[src/rtl/qam_demod.sv]
// 16-QAM coherent demodulator: correlates the passband stream against a local carrier,
// integrates each symbol, slices to the nearest level and queues symbols in a small FIFO.
module qam_demod #(
    parameter int SAMPLES_PER_SYM = 16,
    parameter int ACC_W           = 24,
    parameter int FIFO_DEPTH      = 4
) (
    input  logic       axi_clk,
    input  logic       axi_rstn,
    input  logic       qam_valid,
    input  logic [9:0] qam_in,
    input  logic       cor_valid,
    input  logic       cor_zero,
    input  logic [7:0] sin,
    input  logic [7:0] cos,
    output logic       dout_valid,
    output logic [3:0] dout,
    input  logic       dout_ready,
    output logic       sync_err,
    output logic       overflow
);

    localparam int CNT_W = $clog2(SAMPLES_PER_SYM);
    localparam int PTR_W = $clog2(FIFO_DEPTH);
    localparam logic signed [ACC_W-1:0] THR     = ACC_W'(SAMPLES_PER_SYM * 4096);
    localparam logic signed [ACC_W-1:0] NEG_THR = -THR;

    typedef enum logic [1:0] {
        IDLE,
        ACCUM,
        DECIDE
    } state_t;

    state_t           state_q, state_d;
    logic [CNT_W-1:0] cnt_q, cnt_d;
    logic             acc_en;
    logic             take, first, last, sync_hit;

    assign acc_en = qam_valid && cor_valid;

    always_ff @(posedge axi_clk or negedge axi_rstn) begin
        if (!axi_rstn) begin
            state_q  <= IDLE;
            cnt_q    <= '0;
            sync_err <= 1'b0;
        end else begin
            state_q  <= state_d;
            cnt_q    <= cnt_d;
            sync_err <= sync_hit;
        end
    end

    // NOTE: every output of this block gets a default first, so no path can infer a latch.
    always_comb begin
        state_d  = state_q;
        cnt_d    = cnt_q;
        take     = 1'b0;
        first    = 1'b0;
        last     = 1'b0;
        sync_hit = 1'b0;
        case (state_q)
            IDLE: begin
                if (acc_en && cor_zero) begin
                    take    = 1'b1;
                    first   = 1'b1;
                    cnt_d   = CNT_W'(1);
                    state_d = ACCUM;
                end
            end
            ACCUM: begin
                if (acc_en) begin
                    if (cor_zero) begin
                        // Carrier phase zero restarts the symbol; a partial one is abandoned.
                        take     = 1'b1;
                        first    = 1'b1;
                        cnt_d    = CNT_W'(1);
                        sync_hit = (cnt_q != '0);
                    end else if (cnt_q != '0) begin
                        take = 1'b1;
                        if (cnt_q == CNT_W'(SAMPLES_PER_SYM - 1)) begin
                            last    = 1'b1;
                            cnt_d   = '0;
                            state_d = DECIDE;
                        end else begin
                            cnt_d = cnt_q + 1'b1;
                        end
                    end
                end
            end
            DECIDE: begin
                state_d = ACCUM;
                if (acc_en && cor_zero) begin
                    take  = 1'b1;
                    first = 1'b1;
                    cnt_d = CNT_W'(1);
                end
            end
            default: state_d = IDLE;
        endcase
    end

    // Stage 1: 3Q6 x 1Q6 products, LSB 2^-12.
    logic signed [17:0] qam_x, cos_x, sin_x;
    logic signed [17:0] pi_q, pq_q;
    logic               s1_take, s1_first, s1_last;

    assign qam_x = {{8{qam_in[9]}}, qam_in};
    assign cos_x = {{10{cos[7]}}, cos};
    assign sin_x = {{10{sin[7]}}, sin};

    always_ff @(posedge axi_clk or negedge axi_rstn) begin
        if (!axi_rstn) begin
            pi_q     <= '0;
            pq_q     <= '0;
            s1_take  <= 1'b0;
            s1_first <= 1'b0;
            s1_last  <= 1'b0;
        end else begin
            s1_take  <= take;
            s1_first <= first;
            s1_last  <= last;
            if (take) begin
                pi_q <= qam_x * cos_x;
                pq_q <= qam_x * sin_x;
            end
        end
    end

    // Stage 2: integrate over the symbol; the first product loads instead of adding.
    logic signed [ACC_W-1:0] acc_i_q, acc_q_q;
    logic                    s2_last;

    always_ff @(posedge axi_clk or negedge axi_rstn) begin
        if (!axi_rstn) begin
            acc_i_q <= '0;
            acc_q_q <= '0;
            s2_last <= 1'b0;
        end else begin
            s2_last <= s1_last;
            if (s1_take) begin
                acc_i_q <= s1_first ? ACC_W'(pi_q) : acc_i_q + ACC_W'(pi_q);
                acc_q_q <= s1_first ? ACC_W'(pq_q) : acc_q_q + ACC_W'(pq_q);
            end
        end
    end

    function automatic logic [1:0] slice(input logic signed [ACC_W-1:0] acc);
        if (acc >= THR)          return 2'b10;
        else if (!acc[ACC_W-1])  return 2'b11;
        else if (acc >= NEG_THR) return 2'b01;
        else                     return 2'b00;
    endfunction

    logic [3:0] sym;
    assign sym = {slice(acc_i_q), slice(acc_q_q)};

    // Output FIFO, show-ahead; a separate count tells full from empty.
    logic [3:0]       mem [FIFO_DEPTH];
    logic [PTR_W-1:0] wr_ptr, rd_ptr;
    logic [PTR_W:0]   count;
    logic             full, pop, do_push;

    assign full    = (count == (PTR_W + 1)'(FIFO_DEPTH));
    assign pop     = dout_valid && dout_ready;
    assign do_push = s2_last && (!full || pop);

    // NOTE: storage is deliberately not reset; the count alone decides what is valid.
    always_ff @(posedge axi_clk) begin
        if (do_push) mem[wr_ptr] <= sym;
    end

    always_ff @(posedge axi_clk or negedge axi_rstn) begin
        if (!axi_rstn) begin
            wr_ptr   <= '0;
            rd_ptr   <= '0;
            count    <= '0;
            overflow <= 1'b0;
        end else begin
            if (do_push) wr_ptr <= wr_ptr + 1'b1;
            if (pop)     rd_ptr <= rd_ptr + 1'b1;
            case ({do_push, pop})
                2'b10:   count <= count + 1'b1;
                2'b01:   count <= count - 1'b1;
                default: count <= count;
            endcase
            if (s2_last && full && !pop) overflow <= 1'b1;
        end
    end

    assign dout_valid = (count != '0);
    assign dout       = dout_valid ? mem[rd_ptr] : 4'h0;

endmodule

[config.mk]
export PLATFORM = ihp-sg13g2
export DESIGN_NAME = qam_demod
export DESIGN_NICKNAME = d
export VERILOG_FILES = /design/src/rtl/qam_demod.sv
export SDC_FILE = /design/constraint.sdc
export NUM_CORES = 1
export LEC_CHECK = 0
export BUFFER_PORTS_ARGS = -buffer_cell sg13g2_buf_2
export CORE_ASPECT_RATIO = 0.5
export CORE_MARGIN = 25
export CORE_UTILIZATION = 40
export DETAILED_ROUTE_END_ITERATION = 7
export HOLD_SLACK_MARGIN = 0.1
export PLACE_DENSITY = 0.56
export REMOVE_ABC_BUFFERS = 1
export SYNTH_ARGS = -nofsm -noshare
export SYNTH_HDL_FRONTEND = slang
export SYNTH_SLANG_ARGS = --single-unit
[constraint.sdc]
create_clock -name axi_clk -period 2.9 [get_ports axi_clk]
set_clock_uncertainty 0.05 [all_clocks]
set_input_delay 0.435 -clock axi_clk [delete_from_list [all_inputs] [get_ports axi_clk]]
set_output_delay 0.435 -clock axi_clk [all_outputs]
set_load 0.02 [all_outputs]
==> results.md, run 1 <==
* Metal4 WL at 1660 um
* Utilization after layout at 51.9%
* Mapped Cells at 2,385
* DIE AREA at 99,500 um2
* Max-fanout violation count at 1
* Leading cell types in the layout, fill and taps excluded: 698 x buf_1, 306 x nand2_1, 294 x o21ai_1
* Hold crit path type: flop to flop
* Wire length per cell at 20.2 um
* Sequential cell area at 5840 um2
* Buf+Inv Stages, Crit Path at 10
* Clock transition at path regs at 0.02 ns
* GP Congestion at 0.470
* Clock Path Buffers at 3
* Max incr delay on CP at 0.21 ns
* Fill count at 4,043
* TritonCTS clock tree: built
* Die width at 422 um
* # H-tree levels at 5
* Crit path max-delay family: simple AND/OR/NAND/NOR gates
* Commonest non-fill, non-tap cell in the layout: buf_1
* Hold-fix buffers at CTS at 0
* Synthesized cell area at 27,600 um2
* Setup Total Neg Slack at -2.65 ns
* Worst-Skew Late Latency at 0.29 ns
* Vias in the first global route at 16,800
* Synth top area share at 21.1%
* Yosys cell types at 39
* Unrepaired setup endpoints after global routing: yes
* Worst path slowest cell: or3_1
* Layout cell share with drive strength beyond 1 at 9.37%
* First-pass GRT wire length at 96,900 um
* ANT cells at 0
* # clock sinks at 119
* Status: complete, but fails checks
* Power density cells at 364 nW/um2
* Hold_ws at 0.139 ns
* Yosys top cell by area: dfrbpq_1
* MaxCap Viol Count at 0
* Leak Pwr at 2220 nW
* WL Metal2 at 30,200 um
* Tap Count at 0
* Initial drt markers at 874
* Top cells by area, synth: dfrbpq_1 21%, xnor2_1 12%, o21ai_1 9.6%
* Crit share post-route at 108%
* Metal3 Resource Use GR at 14.0%
* Slew Viols, Final at 0
* Multi-input logic area at 19,100 um2
* Global route overflow at 0
* Non-Filler Instances at 3,009
* Top-level port count at 39
* CP required at 2.99 ns
* Slew headroom at 88.5%
* Element type at the critical path end: flop
* Root Buffer Master: buf_16
* Core area at 67,300 um2
* Metal2 usage at 17.4%
* Peak supply drop at 8360 uV
* Fmax at 320 MHz
* # rows at 48
* Final Hold Vio Count at 0
* GR Util Metal4 at 0.0899%
* Crit-path max FO at 8
* Failing checks: max-fanout violations, negative setup slack
* CP startpoint kind: input port
* Total iterations of the first detailed-routing run at 5
* Total number of vias at 17,100
* Slew @ Worst Pin at 0.287 ns
* CP arrival at 3.22 ns
* Syn avg cell area at 11.6 um2
* Pin count of the biggest net entering global routing at 17
* Vias/cell at 5.68
* Global-route usage over all layers at 7.77%
* Initial Util at 41.1%
* Initial antenna violation count at 0
* Most used cell, CP: buf_1
* DP Cell Count at 2,825
* Power Total at 12.7 mW
* # nets final at 3,034
* Final setup fails at 21
* Post-route ant nets at 0
* DRC errors left at 0
* Num CTS Buffers at 49
* # port buffers at 38
* Drt total wl at 60,800 um
* Seq cells post-synth at 119
* HPWL Detailed at 47,800 um
* Main flop type after synthesis: dfrbpq_1
* Sequential fraction of the synthesis area at 21.1%
* Worst setup path class: input port to flop
* Minimum clock period at 3.13 ns
* Area grow syn2layout at 26.3%
* Chip height at 236 um
* Metal3 wire length at 28,900 um
* Yosys warns at 1
* Layer with the highest usage: Metal2
* Setup WS post-layout at -0.229 ns
-- final cells by class --
type	instances	area share, %
inverter	107	1.68
timing repair buffer	841	20.2
tie	16	0.332
multi-input combinational	1868	54.6
clock buffer	49	6.36
clock inverter	9	0.140
sequential	119	16.7
-- stage by stage --
stage / worst slack [ns] / instance area [um2]
2_1_floorplan: -0.344 / 25200
3_3_place_gp: -0.415 / 31000
3_5_place_dp: -0.486 / 31000
4_1_cts: -0.00360 / 33900
5_1_grt: -0.439 / 34900
6_report: -0.229 / 34900
-- state kept, by name, summed over array words and instances, names as in the netlist --
register,count
acc_i_q,24
acc_q_q,24
cnt_q,4
count,3
mem,16
overflow,1
pi_q,18
pq_q,18
rd_ptr,2
s1_first,1
s1_last,1
s1_take,1
s2_last,1
state_q,2
sync_err,1
wr_ptr,2
-- metal layers --
metal	share of wire (%)	vias up
Metal5	0.025	-
Metal4	2.7	4
Metal3	48	312
Metal2	50	7539
Metal1	-	9236
-- synthesized netlist by cell type (3+ instances only) --
| master | n |
|---|---|
| buf_4 | 26 |
| nor2_1 | 187 |
| o21ai_1 | 294 |
| nor4_1 | 9 |
| a22oi_1 | 50 |
| xor2_1 | 61 |
| xnor2_1 | 220 |
| nand2b_1 | 65 |
| or3_1 | 7 |
| a221oi_1 | 58 |
| and4_1 | 3 |
| nand3_1 | 64 |
| nor3_2 | 3 |
| nor2b_1 | 35 |
| buf_8 | 8 |
| a21o_1 | 41 |
| nor3_1 | 83 |
| buf_2 | 49 |
| nand2_2 | 3 |
| mux4_1 | 4 |
| dfrbpq_1 | 119 |
| nor2_2 | 3 |
| and2_1 | 65 |
| mux2_1 | 30 |
| nand4_1 | 21 |
| a21oi_2 | 3 |
| nand2_1 | 325 |
| or2_1 | 45 |
| a21oi_1 | 170 |
| nand3b_1 | 7 |
| and3_1 | 7 |
| buf_1 | 207 |
| inv_1 | 107 |
-- kinds of logic after synthesis --
| group | Yosys count | share of synthesized area [%] |
|---|---|---|
| AOI/OAI and AO/OA | 616 | 22.3 |
| xor gates and xnor gates | 281 | 14.8 |
| buffers and inverters | 397 | 11.2 |
| DFF | 119 | 21.1 |
| muxes | 34 | 2.52 |
| other | 1 | 0.0263 |
| and+or+nand+nor | 937 | 28.1 |
-- timing repair --
action	in CTS	in global routing
setup buffers	70	75
gates resized for setup	28	110
pin swaps	49	118
endpoints found under the setup margin	14	33
-- worst paths after layout --
check,end,slack (ns),cells past startpoint,from
setup reg to reg,acc_q_q[22],-0.14,22,pq_q[0]
setup / recovery,pi_q[17],-0.23,29,qam_in[2]
hold reg to reg,s2_last,0.14,0,s1_last
max in group asynchronous,sync_err,1.71,4,axi_rstn
min in group asynchronous,pi_q[10],0.36,1,axi_rstn
hold / removal,s2_last,0.14,0,s1_last
-- report_power, final --
| group | total (mW) | switching, mW | internal (mW) |
|---|---|---|---|
| Clock | 3.24 | 0.792 | 2.45 |
| Combinational | 6.07 | 3.25 | 2.82 |
| Sequential | 3.39 | 0.439 | 2.95 |
| Total | 12.7 | 4.48 | 8.22 |
Power figures use the tool's default switching activity.
==> run 2: changes to the inputs <==
--- a/config.mk
+++ b/config.mk
@@ -5,6 +5,7 @@
 export SDC_FILE = /design/constraint.sdc
 export NUM_CORES = 1
 export LEC_CHECK = 0
+export ABC_AREA = 1
 export BUFFER_PORTS_ARGS = -buffer_cell sg13g2_buf_2
 export CORE_ASPECT_RATIO = 0.5
 export CORE_MARGIN = 25
==> run 2 against run 1 <==
  * Critical endpoint is now acc_i_q[2]
  * Core utilization fell by 2.8 points
  * Power fell by 0.30%
  * The run still ends with max-fanout violations, negative setup slack unresolved
  * Combinational power fell by 1%
  * Sequential power rose by 1%
  * Synthesized cell count fell by 14%
  * Largest power group unchanged
  * Worst hold slack improved by 0.0037 ns
  * First-iteration DRC count fell by 46%
  * Synthesized area fell by 14%
  * Flip-flop and latch count did not move
  * Sequential share of layout area rose by 3.6 points
  * Worst setup slack improved by 0.23 ns
  * Fmax rose by 7.8%
==> results.md, run 2 <==
* Core area at 58,400 um2 (-13%)
* DIE AREA at 87,500 um2 (-12%)
* Peak supply drop at 8460 uV (+1.2%)
* Sequential fraction of the synthesis area at 24.6% (+3.5 points)
* Status: complete, but fails checks
* Synth top area share at 24.6% (+3.5 points)
* Layout cell share with drive strength beyond 1 at 8.09% (-1.3 points)
* Power Total at 12.7 mW (-0.30%)
* Yosys top cell by area: dfrbpq_1
* CP required at 3.00 ns (about the same)
* Crit share post-route at 100% (-7.8 points)
* Vias in the first global route at 13,400 (-21%)
* DRC errors left at 0 (unchanged)
* Worst-Skew Late Latency at 0.29 ns (about the same)
* Top-level port count at 39 (unchanged)
* Element type at the critical path end: flop
* Fill count at 3,615 (-11%)
* Unrepaired setup endpoints after global routing: yes
* Leak Pwr at 2000 nW (-9.9%)
* Slew headroom at 79.1% (-9.4 points)
* Hold crit path type: flop to flop
* Syn avg cell area at 11.6 um2 (-0.30%)
* # nets final at 2,509 (-17%)
* Psw at 4.43 mW (-1.2%)
* # rows at 45 (-6.3%)
* Buf+Inv Stages, Crit Path at 30 (+20)
* Main flop type after synthesis: dfrbpq_1
* Sequential cell area at 5830 um2 (about the same)
* Slew @ Worst Pin at 0.523 ns (+0.236 ns)
* Initial drt markers at 468 (-46%)
* Switching share of power at 35.0% (-0.32 points)
* Root Buffer Master: buf_16
* Slew Viols, Final at 0 (unchanged)
* Global route overflow at 0 (unchanged)
* MaxCap Viol Count at 0 (unchanged)
* Failing checks: max-fanout violations, negative setup slack
* Die width at 394 um (-6.6%)
* First-pass GRT wire length at 74,300 um (-23%)
* Max-fanout violation count at 1 (unchanged)
* # clock sinks at 119 (unchanged)
* Clock power frac at 25.7% (+0.2 points)
* Most frequent cells after synthesis: 415 x nand2_1, 221 x inv_1, 207 x nor2_1
* Worst path slowest cell: dfrbpq_2
* Drt total wl at 46,600 um (-23%)
* Initial Util at 40.5% (-0.52 points)
* Clock transition at path regs at 0.02 ns (about the same)
* Multi-input logic area at 15,500 um2 (-19%)
* Reg2reg path depth at 35 (+59%)
* Hold_ws at 0.143 ns (+0.00370 ns)
* TritonCTS clock tree: built
* Reg power frac at 27.1% (+0.4 points)
* CP startpoint kind: flop
* Most used cell, CP: buf_1
* Commonest non-fill, non-tap cell in the layout: nand2_1
* Seq cells post-synth at 119 (unchanged)
* Initial antenna violation count at 0 (unchanged)
* Num CTS Buffers at 49 (unchanged)
* Minimum clock period at 2.90 ns (-0.226 ns)
* Area grow syn2layout at 21.1%
* Chip height at 222 um (-5.9%)
* # H-tree levels at 5 (unchanged)
* Int Pwr at 8.24 mW (+0.20%)
* Final Hold Vio Count at 0 (unchanged)
* Tap Count at 0 (unchanged)
* GP Congestion at 0.467 (-0.72%)
* ANT cells at 0 (unchanged)
* Total number of vias at 13,200 (-23%)
* Hold depth at 0 (unchanged)
* HPWL Detailed at 36,600 um (-23%)
* Total iterations of the first detailed-routing run at 4 (-1)
* CP arrival at 3.00 ns (-0.22 ns)
* Worst setup path class: flop to flop
* Yosys cell types at 33 (-15%)
* Comb power frac at 47.2% (-0.6 points)
* Setup WS post-layout at -0.00279 ns (+0.226 ns)
* Stages on worst setup path at 35 (+21%)
* Clock Path Buffers at 3 (unchanged)
* Final setup fails at 1 (-95%)
* # port buffers at 38 (unchanged)
* Crit path max-delay family: buffers and inverters
* Top cells by area, synth: dfrbpq_1 25%, nand2_1 13%, xnor2_1 11%
* Most frequent cell after synthesis: nand2_1
* Power density cells at 442 nW/um2 (+22%)
* Wire length per cell at 18.8 um (-7.1%)
* Leading cell types in the layout, fill and taps excluded: 404 x nand2_1, 394 x buf_1, 229 x inv_1
* Fmax at 344 MHz (+7.8%)
* Crit-path max FO at 3 (-5)
* Max incr delay on CP at 0.19 ns (-0.02 ns)
* Synthesized cell area at 23,700 um2 (-14%)
* Largest registers: acc_i_q (24), acc_q_q (24)
* Vias/cell at 5.33 (-6.2%)
* Global-route usage over all layers at 6.81% (-0.96 points)
* Mapped Cells at 2,048 (-14%)
* Yosys warns at 1 (unchanged)
* Post-route ant nets at 0 (unchanged)
* Pin count of the biggest net entering global routing at 17 (unchanged)
-- run 2: cell types whose count changed after synthesis, sizes merged, moves of 46 or more --
cell / change
nor3: -64
inv: +119
buf: -185
o21ai: -161
nand2: +124
a221oi: -58
xor2: +46
-- run 2: power groups by stage --
stage	clock network (mW)	registers, mW	logic, mW
floorplan	0	3.35	4.10
global placement	0	3.45	5.46
detailed placement	0	3.45	5.53
CTS	3.27	3.44	5.56
global route	3.38	3.51	6.73
finish	3.25	3.44	5.98
-- run 2: per-layer routing --
metal | vias up | track usage, % | share of wire (%) | wire (um)
Metal5 | - | 0 | 0.071 | 33
Metal2 | 5690 | 14.5 | 49 | 23000
Metal4 | 3 | 0.0147 | 1.6 | 763
Metal3 | 147 | 12.9 | 49 | 22800
Metal1 | 7393 | - | - | -
-- run 2: stage by stage --
| step | setup slack, ns | utilization (%) | instance area (um2) | TNS (ns) | std cells |
|---|---|---|---|---|---|
| floorplan | 0.204 | - | 22600 | 0 | 1958 |
| global placement | -0.0927 | 43.9 | 25600 | -0.461 | 2344 |
| detailed placement | -0.167 | 43.9 | 25600 | -0.925 | 2344 |
| CTS | 0.124 | 47.8 | 27900 | 0 | 2402 |
| global route | -0.258 | 49.1 | 28700 | -0.681 | 2484 |
| finish | -0.00279 | 49.1 | 28700 | -0.00279 | 2484 |
-- run 2: repair_timing --
action,in CTS,in global routing
hold buffers,0,0
endpoints found under the setup margin,0,16
gates resized for setup,0,33
setup buffers,0,83
-- run 2: layout make-up --
type / instances / share of cell area [%]
clock buffers: 49 / 7.76
clock inverters: 9 / 0.171
inverters: 226 / 4.34
multi-input cells: 1597 / 53.9
flip-flops and latches: 119 / 20.4
tie cells: 16 / 0.405
repair buffers: 468 / 13.0
-- run 2: final timing paths --
check | startpoint | endpoint | slack [ns]
hold / removal | s1_last | s2_last | 0.14
max in group asynchronous | axi_rstn | pq_q[6] | 1.72
setup / recovery | acc_i_q[1] | acc_i_q[2] | -0.003
setup reg to reg | acc_i_q[1] | acc_i_q[2] | -0.003
hold reg to reg | s1_last | s2_last | 0.14
min in group asynchronous | axi_rstn | count[0] | 0.33
-- run 2: kinds of logic after synthesis --
| logic type | synth area share (%) |
|---|---|
| simple gates | 32.3 |
| other cells | 0.0307 |
| xor+xnor | 18.0 |
| flops | 24.6 |
| compound gates | 14.3 |
| buf+inv | 10.4 |
| mux | 0.307 |
==> run 3: changes to the inputs <==
--- a/config.mk
+++ b/config.mk
@@ -7,12 +7,15 @@
 export LEC_CHECK = 0
 export ABC_AREA = 1
 export BUFFER_PORTS_ARGS = -buffer_cell sg13g2_buf_2
+export CELL_PAD_IN_SITES_DETAIL_PLACEMENT = 1
+export CELL_PAD_IN_SITES_GLOBAL_PLACEMENT = 2
 export CORE_ASPECT_RATIO = 0.5
 export CORE_MARGIN = 25
-export CORE_UTILIZATION = 40
+export CORE_UTILIZATION = 36
+export CTS_CLUSTER_SIZE = 6
 export DETAILED_ROUTE_END_ITERATION = 7
 export HOLD_SLACK_MARGIN = 0.1
-export PLACE_DENSITY = 0.56
+export PLACE_DENSITY = 0.79
 export REMOVE_ABC_BUFFERS = 1
 export SYNTH_ARGS = -nofsm -noshare
 export SYNTH_HDL_FRONTEND = slang
==> run 3 against run 2 <==
  * The flow still finishes with violations (max-fanout violations, negative setup slack)
  * Non-clock buffer count up 117
  * Critical endpoint unchanged
  * Sequential power hardly changed
  * Routed wire length increased by 20%
  * Largest power group unchanged
  * Highest routed layer unchanged
==> results.md, run 3 (synthesis gave the netlist of run 2 again) <==
* Leading cell types in the layout, fill and taps excluded: 503 x buf_1, 376 x nand2_1, 229 x inv_1
* Int Pwr at 8.52 mW (+3.4%)
* # rows at 47 (+4.4%)
* Vias in the first global route at 14,400 (+7.8%)
* Clock transition at path regs at 0.02 ns (about the same)
* Hold_ws at 0.139 ns (-0.00376 ns)
* Switching share of power at 36.1% (+1.2 points)
* Post-route ant nets at 0 (unchanged)
* Drt total wl at 55,800 um (+20%)
* Hold-fix buffers at CTS at 0 (unchanged)
* # H-tree levels at 5 (unchanged)
* First-pass GRT wire length at 84,600 um (+14%)
* Fill count at 4,929 (+36%)
* Global-route usage over all layers at 7.02% (+0.21 points)
* Worst-Skew Late Latency at 0.29 ns (about the same)
* Failing checks: max-fanout violations, negative setup slack
* Max-fanout violation count at 1 (unchanged)
* Crit-path max FO at 3 (unchanged)
* Global route overflow at 0 (unchanged)
* Leak Pwr at 2040 nW (+1.8%)
* Status: complete, but fails checks
* Multi-input logic area at 15,700 um2 (+1.2%)
* Crit share post-route at 103% (+3.3 points)
* # nets final at 2,626 (+4.7%)
* Reg power frac at 26.1% (-1.0 points)
* Setup crit end: acc_i_q[2]
* Pin count of the biggest net entering global routing at 17 (unchanged)
* Die width at 413 um (+4.7%)
* Max incr delay on CP at 0.19 ns (about the same)
* # port buffers at 38 (unchanged)
* Most used cell, CP: buf_1
* Hold path start: s1_last
* Slew headroom at 79.4% (+0.23 points)
* Layout cell share with drive strength beyond 1 at 10.0% (+1.9 points)
* Utilization after layout at 46.8% (-2.3 points)
* Fmax at 334 MHz (-3.2%)
* Peak supply drop at 11,600 uV (+37%)
* Element type at the critical path end: flop
* Slew Viols, Final at 0 (unchanged)
* DIE AREA at 95,400 um2 (+9.1%)
* Sequential cell area at 5840 um2 (about the same)
* Top-level port count at 39 (unchanged)
* Unrepaired setup endpoints after global routing: yes
* Setup WS post-layout at -0.0980 ns (-0.0952 ns)
* CP startpoint kind: flop
* Reg-to-Reg Start: acc_i_q[1]
* Dpl cell area at 26,100 um2 (+1.7%)
* Psw at 4.81 mW (+8.7%)
* Final setup fails at 1 (unchanged)
* # clock sinks at 119 (unchanged)
* HPWL Detailed at 42,500 um (+16%)
* Core area at 64,300 um2 (+10%)
* Commonest non-fill, non-tap cell in the layout: buf_1
* Num CTS Buffers at 49 (unchanged)
* Final Hold Vio Count at 0 (unchanged)
* Clock power frac at 24.5% (-1.2 points)
* Power density cells at 444 nW/um2 (+0.36%)
* Slew @ Worst Pin at 0.518 ns (-0.00575 ns)
* CP arrival at 3.10 ns (+0.10 ns)
* Area grow syn2layout at 27.0%
* Minimum clock period at 3.00 ns (+0.0952 ns)
* Initial antenna violation count at 0 (unchanged)
* Initial Util at 36.8% (-3.7 points)
* Worst setup path class: flop to flop
* Reg2reg path depth at 35 (unchanged)
* Vias/cell at 5.35 (+0.37%)
* Initial drt markers at 480 (+2.6%)
* ANT cells at 0 (unchanged)
* Total number of vias at 13,900 (+5.1%)
* Clock Path Buffers at 3 (unchanged)
* Wire length per cell at 21.4 um (+14%)
* Worst R2R End: acc_i_q[2]
* Largest registers: acc_i_q (24), acc_q_q (24)
* Chip height at 231 um (+4.2%)
* Total iterations of the first detailed-routing run at 4 (unchanged)
* GP Congestion at 0.466 (-0.17%)
* DRC errors left at 0 (unchanged)
* TritonCTS clock tree: built
* Comb power frac at 49.5% (+2.3 points)
* Root Buffer Master: buf_16
* R2R Setup Slk at -0.1 ns (-0.10 ns)
* CP required at 3.00 ns (about the same)
* Finished Cell Area at 30,100 um2 (+4.9%)
* Worst path slowest cell: dfrbpq_2
* Tap Count at 0 (unchanged)
* Setup crit start: acc_i_q[1]
* MaxCap Viol Count at 0 (unchanged)
* Hold crit path type: flop to flop
[run 3: changes by cell type in the layout (fill, tap and decap cells not counted), sizes merged]
cell  previous run  this run
buf            517       634
[run 3: cell type report]
| type | count | area share [%] |
|---|---|---|
| multi-input cells | 1597 | 52.1 |
| flip-flops and latches | 119 | 19.4 |
| repair buffers | 585 | 16.4 |
| clock buffers | 49 | 7.39 |
| inverters | 226 | 4.19 |
| tie cells | 16 | 0.386 |
| clock inverters | 9 | 0.163 |
[run 3: power by group through the flow]
| stage | combinational, mW | sequential [mW] | clock, mW |
|---|---|---|---|
| finish | 6.60 | 3.47 | 3.26 |
| global route | 7.44 | 3.53 | 3.37 |
| CTS | 5.85 | 3.46 | 3.28 |
| detailed placement | 5.80 | 3.46 | 0 |
| global placement | 5.63 | 3.45 | 0 |
| floorplan | 4.10 | 3.35 | 0 |
[run 3: what timing repair did]
action                     in CTS  in global routing
setup buffers                   0                147
gates resized for setup         0                122
setup endpoints to repair       0                 22
[run 3: worst min-delay path by stage]
stage	slack, ns	depth (start not counted)	end
4_1_cts	0.14	0	s2_last
2_1_floorplan	0.13	0	s2_last
3_3_place_gp	0.14	0	s2_last
5_1_grt	0.14	0	s2_last
3_5_place_dp	0.14	0	s2_last
6_report	0.14	0	s2_last
[run 3: per-layer routing]
metal	vias up	global-route usage, %	routed length (um)
Metal2	6170	15.9	29500
Metal5	-	0	32
Metal4	2	0	766
Metal1	7622	-	-
Metal3	114	12.5	25500
[run 3: through the flow]
stage	total power [mW]	setup slack (ns)	setup TNS, ns	std cells
2_1_floorplan	7.45	0.204	0	1958
3_3_place_gp	9.08	-0.104	-0.669	2396
3_5_place_dp	9.26	-0.193	-1.43	2396
4_1_cts	12.6	0.128	0	2454
5_1_grt	14.3	-0.275	-2.11	2601
6_report	13.3	-0.0980	-0.0980	2601
[run 3: critical path, delay by kind of cell, from the launching register on]
family,cells,cell delay [ns]
buffers and inverters,29,2.12
DFF,1,0.19
and+or+nand+nor,3,0.19
AOI/OAI and AO/OA,2,0.19
xor gates and xnor gates,1,0.13
